--- src/rtl/wb_regfile.sv ---
// Writeback stage fused with the 32x32 register file: selects writeback data, commits it,
// serves two bypassed combinational read ports and counts retired instructions.
module wb_regfile #(
    parameter int unsigned RETIRE_CNT_WIDTH  = 32,
    parameter bit          RESET_CLEARS_REGS = 1'b1
) (
    input  logic                        Clk_40,
    input  logic                        Reset,
    input  logic [31:0]                 ALUResult_WB_40,
    input  logic [31:0]                 ReadDataFromMem_WB_40,
    input  logic [31:0]                 Instruction_WB_40,
    input  logic                        MemtoReg_WB_40,
    input  logic                        RegWrite_WB_40,
    input  logic [31:0]                 NextInstruct_WB_40,
    input  logic [4:0]                  WriteRegAddress_WB_40,
    input  logic [4:0]                  ReadAddr1_40,
    input  logic [4:0]                  ReadAddr2_40,
    output logic [31:0]                 ReadData1_40,
    output logic [31:0]                 ReadData2_40,
    output logic [31:0]                 WBWriteData_40,
    output logic                        WBWriteEn_40,
    output logic [4:0]                  WBWriteAddr_40,
    output logic [RETIRE_CNT_WIDTH-1:0] RetiredCount_40
);

    localparam logic [5:0] OpSpecial = 6'h00;
    localparam logic [5:0] OpJal     = 6'h03;
    localparam logic [5:0] FunctJalr = 6'h09;

    logic                        link;
    logic [31:0]                 wb_data;
    logic                        wb_en;
    logic [31:0]                 regs_q [32];
    logic [RETIRE_CNT_WIDTH-1:0] retired_q, retired_d;

    always_comb begin
        link = (Instruction_WB_40[31:26] == OpJal) ||
               ((Instruction_WB_40[31:26] == OpSpecial) &&
                (Instruction_WB_40[5:0] == FunctJalr));
        if (MemtoReg_WB_40) begin
            wb_data = ReadDataFromMem_WB_40;
        end else if (link) begin
            wb_data = NextInstruct_WB_40;
        end else begin
            wb_data = ALUResult_WB_40;
        end
        // Gating by Reset here also drops any write that coincides with reset.
        wb_en = RegWrite_WB_40 && (WriteRegAddress_WB_40 != 5'd0) && !Reset;
    end

    assign WBWriteData_40 = wb_data;
    assign WBWriteEn_40   = wb_en;
    assign WBWriteAddr_40 = WriteRegAddress_WB_40;

    always_ff @(posedge Clk_40) begin
        if (Reset) begin
            if (RESET_CLEARS_REGS) begin
                for (int i = 0; i < 32; i++) begin
                    regs_q[i] <= '0;
                end
            end
        end else if (wb_en) begin
            regs_q[WriteRegAddress_WB_40] <= wb_data;
        end
    end

    // Write-then-read: a same-cycle write to the addressed register is visible immediately.
    function automatic logic [31:0] read_port(input logic [4:0] addr);
        if (Reset || (addr == 5'd0)) begin
            return 32'h0;
        end else if (wb_en && (addr == WriteRegAddress_WB_40)) begin
            return wb_data;
        end else begin
            return regs_q[addr];
        end
    endfunction

    always_comb begin
        ReadData1_40 = read_port(ReadAddr1_40);
        ReadData2_40 = read_port(ReadAddr2_40);
    end

    // Bubbles (all-zero words) are not counted; stores and branches are.
    always_comb begin
        retired_d = retired_q;
        if (Reset) begin
            retired_d = '0;
        end else if (Instruction_WB_40 != 32'h0) begin
            retired_d = retired_q + RETIRE_CNT_WIDTH'(1);
        end
    end

    always_ff @(posedge Clk_40) begin
        retired_q <= retired_d;
    end

    assign RetiredCount_40 = retired_q;

endmodule

--- config.mk ---
export PLATFORM = ihp-sg13g2
export DESIGN_NAME = wb_regfile
export DESIGN_NICKNAME = d
export VERILOG_FILES = /design/src/rtl/wb_regfile.sv
export SDC_FILE = /design/constraint.sdc
export NUM_CORES = 2
export LEC_CHECK = 0
export BUFFER_PORTS_ARGS = -buffer_cell sg13g2_buf_2
export CAP_MARGIN = 10
export CORE_MARGIN = 20
export CORE_UTILIZATION = 45
export CTS_CLUSTER_DIAMETER = 80
export DETAILED_ROUTE_END_ITERATION = 8
export PLACE_DENSITY_LB_ADDON = 0.05
export SETUP_SLACK_MARGIN = 0.2
export SLEW_MARGIN = 10
export SYNTH_ARGS = -nofsm -noshare
export SYNTH_HDL_FRONTEND = slang
export SYNTH_SLANG_ARGS = --single-unit
--- constraint.sdc ---
create_clock -name Clk_40 -period 2.5 [get_ports Clk_40]
set_clock_uncertainty 0.2 [all_clocks]
set_input_delay 0.375 -clock Clk_40 [delete_from_list [all_inputs] [get_ports Clk_40]]
set_output_delay 0.375 -clock Clk_40 [all_outputs]
set_load 0.005 [all_outputs]
# Word level (Yosys, flattened, before mapping)
# Memory sizes are Yosys's and may differ from the RTL's.
# Index checks and enable logic that the tools add are counted.
[totals]
reg_bits = 32
mem_bits_rw = 1024
input_bits = 147
output_inout_bits = 134
word_cells = 36
memories = 1
[memory_table]
columns = ["name", "words", "word_bits", "read_ports", "rd_ports_with_merged_regs", "write_ports", "line_no", "source"]
rows = [
  ["regs_q", 32, 32, 2, 0, 32, "33", "logic [31:0] regs_q [32];"],
]
[classes]
add_sub_neg = 1
n_eq_ne = 4
n_mux = 14
n_reduce_logical = 15
[ops]
columns = ["op", "n"]
rows = [
  ["$mux W32", 7],
  ["$add A32 B1 Y32 const B", 1],
  ["$reduce_bool A32 Y1", 1],
  ["$reduce_or A32 Y1", 1],
  ["$eq A5 B5 Y1", 2],
  ["$logic_not A5 Y1", 2],
  ["$eq A6 B2 Y1 const B", 1],
  ["$eq A6 B4 Y1 const B", 1],
  ["$logic_not A6 Y1", 1],
  ["$mux W1", 6],
  ["$logic_and A1 B1 Y1", 5],
  ["$mux W5", 1],
  ["$reduce_bool A5 Y1", 1],
  ["$logic_or A1 B1 Y1", 3],
  ["$logic_not A1 Y1", 1],
]

# Logic depth before layout (Yosys ltp)
[depth]
depth_word = 8
mapped_depth = 12
mapped_depth_nobuf = 8

# Worst setup path after synthesis
# Ideal clock, no wire load.
[synth_timing]
path_kind = "input-to-output"
start = "in Instruction_WB_40[26]"
end = "out ReadData1_40[0]"
arrival_time_ns = 1.565
t_required_ns = 1.925
slack_ns = 0.360
path_stages = 12
path_buffers = 6
cell_sequence = "buf_16 > nor4_2 > nand4_1 > buf_4 > a21oi_2 > buf_8 > buf_16 > mux2_2 > a21oi_2 > buf_8 > buf_16 > o21ai_1"
[synth_via]
elab_chain_cells = 7
elab_cells_between_ends = 8
classes_between = "eq/ne (1); mux (4); reduce/logical (3)"
[synth_rtl]
columns = ["item", "line_no", "source"]
rows = [
  ["from (decl)", "11", "input logic [31:0] Instruction_WB_40,"],
  ["$logic_not A6 Y1", "38", "((Instruction_WB_40[31:26] == OpSpecial) &&"],
  ["$logic_and A1 B1 Y1", "38", ""],
  ["$logic_or A1 B1 Y1 (*)", "37", "link = (Instruction_WB_40[31:26] == OpJal) ||"],
  ["$mux W32 (*)", "42", "end else if (link) begin"],
  ["$mux W32 (*)", "40", "if (MemtoReg_WB_40) begin"],
  ["$mux W32 (*)", "71", "end else if (wb_en && (addr == WriteRegAddress_WB_40)) begin"],
  ["$mux W32 (*)", "69", "if (Reset || (addr == 5'd0)) begin"],
  ["to (decl)", "18", "output logic [31:0] ReadData1_40,"],
]
# Mark *: on every way between the ends. The rest lies on a longest branch, timed or not.

# Worst setup path in the final report
[layout_timing]
start = "in Instruction_WB_40[5]"
end = "reg retired_q[16], in the netlist RetiredCount_40[16]"
[layout_via]
elab_chain_cells = 1
[layout_rtl]
columns = ["item", "line_no", "source"]
rows = [
  ["$reduce_bool A32 Y1", "88", "end else if (Instruction_WB_40 != 32'h0) begin"],
  ["to (signal assigned)", "94", "retired_q <= retired_d;"],
  ["to (decl)", "34", "logic [RETIRE_CNT_WIDTH-1:0] retired_q, retired_d;"],
]
# No other way between the ends.
# A chain may end at the register's enable or synchronous reset.

==> key figures <==
Outcome
  – Status: finished, violations left
  – Violated checks: fanout limit, setup timing

Timing
  – Final setup viols: 38
  – Max Fclk: about 380 MHz
  – Worst slew pin tran: 501.1 ps
  – Slew Limit Fails: 0
  – Slew headroom: 80.01%
  – Pins over their fanout limit: 2
  – Worst Hold Margin: just over 100 ps
  – RSZ-0062 raised after global routing: yes
  – Final setup TNS: -3129 ps
  – Final Critical Period: approximately 2600 ps
  – Hold Vio Cnt, Final: 0
  – Setup ws final: -148.8 ps
  – Crit share post-route: 106.0%

Clock network
  – # hold bufs at CTS: 0
  – Clk sinks: just over 1k
  – H-tree depth: 5
  – Clock Path Buffers: 4
  – Worst-path clk slew: 20 ps
  – CTS tree: built
  – Clock Tree Root: buf_16
  – Worst-skew pair later-pin latency: 440 ps
  – TritonCTS Buffers: 183

Global route
  – Grt Metal3 use: around a quarter
  – First-pass GRT wire length: 472600 µm
  – Initial antenna violation count: 7
  – Vias in the first global route: 52.37k
  – Largest net degree at the start of global routing: 17
  – GR Util Metal2: ~33%
  – GRT Util Overall: 14.57%
  – Metal4 Track Usage GR: 0.7861%
  – Most used routing layer: Metal2
  – Congestion Overflow GR: 0

Synthesis
  – Area of the mapped netlist: 112800 µm²
  – Mapped Cells: 5500
  – Syn_area_per_cell: 20.50 µm²
  – Seq/Total Area, Yosys: 44.49%
  – Area leader, netlist: dfrbpq_1
  – Seq cells post-synth: 1024
  – Synth cell types: 38
  – Area contributors post-synth: dfrbpq_1, mux4_1, nand3b_1
  – Synth Warn #: 1
  – Yosys top cell area share: between 40% and 50%

Die
  – Die Y: 540.6 µm
  – Chip width: 540.6 µm
  – IO Pins: 281
  – CORE AREA: 247700 µm²
  – Initial Util: roughly 46%
  – Tapcells: 0
  – Die ar.: between 200000 and 300000 µm²
  – Row count: 131

Critical path
  – Crit path max fanout: 6
  – CP max stage delay: 160 ps
  – Critical Path Most Common Cell: buf_1
  – CP max-delay cell: nor4_2
  – Critical path class: primary input to register
  – Critical Path RT: roughly 2600 ps
  – Critical Path Start Type: primary input
  – Crit. End Element: register
  – CP arrival: between 2000 and 3000 ps

Min path
  – Worst min path class: register to register

Job
  – Max-cap violations: 0

Layout
  – Final #Nets: a little under 8k
  – Layout cell share with drive strength beyond 1: 16.68%
  – Layout Utilization: 56.94%
  – Area delta synth->final: 25.08%
  – Layout Cells excl Fill: a little under 8k

Place
  – Placed cells: 7444
  – Placer Congestion: 0.5157
  – Port Buffers: 280
  – Final HPWL DP: between 200000 and 300000 µm

Drt
  – Post-route DRC violation count: 0
  – Number of routed nets with antenna violations: 0
  – Via density: 6.700
  – Final WL: ~340000 µm
  – DR WL/cell: 43.74 µm
  – DR vias: ~52k
  – Initial drt markers: around 3.5k
  – DRT Pass-1 Iters: 5

Pwr
  – Sw Share: 17.96%
  – Internal power: 35.76 mW
  – Leakage: 7671 nW
  – Clock power frac: 38.8%
  – Share of power burned in combinational logic: 9.8%
  – Power density cells: 309.1 nW/µm²
  – Sequential share of power: around 50%
  – P_sw: 7.830 mW
  – Max rail drop VDD: 0.01425 V
-- synth_stat cells --
master / count
and4_1: 5
inv_1: 64
buf_2: 259
nand3b_1: 1019
xor2_1: 8
buf_4: 106
a21oi_2: 21
inv_2: 3
and2_1: 50
nand2b_1: 33
tiehi: 1
buf_16: 69
nor2b_1: 43
dfrbpq_1: 1024
nor3_1: 47
mux2_2: 24
or3_1: 34
or4_2: 1
and3_1: 3
xnor2_1: 26
a221oi_1: 65
nor4_2: 6
mux4_1: 443
buf_1: 239
nor3_2: 6
nor4_1: 62
nand3_1: 63
o21ai_1: 1117
nor2_1: 224
or2_1: 18
nand2_1: 94
a22oi_1: 71
buf_8: 79
mux2_1: 101
inv_4: 1
a21o_1: 7
nand4_1: 32
a21oi_1: 32
-- placed cells by master (no fill, tap or decap), types with 41 or more instances in the layout --
cell type	count
nor4_1	45
buf_1	893
o21ai_1	1117
a221oi_1	65
buf_2	488
mux4_1	443
tiehi	1024
buf_16	268
a22oi_1	71
inv_1	47
nor2b_1	41
nor2_1	211
dfrbpq_1	1011
nand3b_1	1019
nand3_1	63
and2_1	49
buf_8	238
nand2_1	89
mux2_1	100
buf_4	142
-- metal layers --
| metal | vias to the layer above | wire length [µm] | share of wire (%) |
|---|---|---|---|
| Metal3 | 1586 | 164100 | 48 |
| Metal4 | 28 | 14250 | 4.2 |
| Metal1 | 25400 | - | - |
| Metal2 | 25400 | 163300 | 48 |
| Metal5 | - | 480 | 0.14 |
-- final timing paths --
| check | slack, ps | to | from | depth (start not counted) |
|---|---|---|---|---|
| worst min-delay path | 100 | regs_q[18][15]$_SDFFCE_PN0P_ | regs_q[18][15]$_SDFFCE_PN0P_ | 2 |
| worst max-delay path | -150 | RetiredCount_40[16]$_SDFFE_PP0P_ | Instruction_WB_40[5] | 30 |
| worst max register to register | 640 | RetiredCount_40[24]$_SDFFE_PP0P_ | RetiredCount_40[1]$_SDFFE_PP0P_ | 8 |
| worst min register to register | 100 | regs_q[18][15]$_SDFFCE_PN0P_ | regs_q[18][15]$_SDFFCE_PN0P_ | 2 |
-- cell type report --
type | instances | area (µm²)
Tie cell | 1024 | 7432
Fill cell | 12940 | 106600
Clock inverter | 18 | 121.6
Inverter | 68 | 577.0
Antenna cell | 4 | 21.77
Clock buffer | 194 | 8713
Multi-Input combinational cell | 3655 | 51950
Sequential cell | 1024 | 50190
Timing Repair Buffer | 1835 | 22030
-- logic make-up after synthesis --
family,count (synthesis),share of synthesized area (%)
simple gates,1740,17.18
mux,568,17.02
compound gates,1313,11.11
xor+xnor,34,0.4377
flops,1024,44.49
other cells,1,0.006437
buf+inv,820,9.754
-- metrics by stage --
step           power, mW  cell area, µm²  worst slack (ps)
6_report           43.60          141000            -148.8
5_1_grt            44.45          141000            -193.9
4_1_cts            43.38          139000            -27.39
3_5_place_dp       26.41          126800            -617.9
3_3_place_gp       26.41          126800            -345.3
2_1_floorplan      25.29          120200             360.2
-- critical path: cells and delay by family --
kind / cells / cell delay (ps)
muxes: 1 / 160
and+or+nand+nor: 5 / 490
buffers and inverters: 24 / 1720
-- sequential cells by signal (all words and copies together) (netlist names) --
name and count:
RetiredCount_40 32, regs_q 992
-- power by group through the flow --
stage | clock network, mW | logic (mW) | registers (mW)
detailed placement | 0 | 3.83 | 22.6
floorplan | 0 | 2.73 | 22.6
global placement | 0 | 3.83 | 22.6
global route | 17.5 | 4.51 | 22.4
CTS | 16.9 | 4.08 | 22.4
finish | 16.9 | 4.28 | 22.4
-- what timing repair did --
item | in CTS | in global routing
pin swaps | 120 | 68
endpoints found under the setup margin | 91 | 126
gates resized for setup | 293 | 168
setup buffers | 103 | 59
Note: power is estimated with default switching activity, not from simulation.
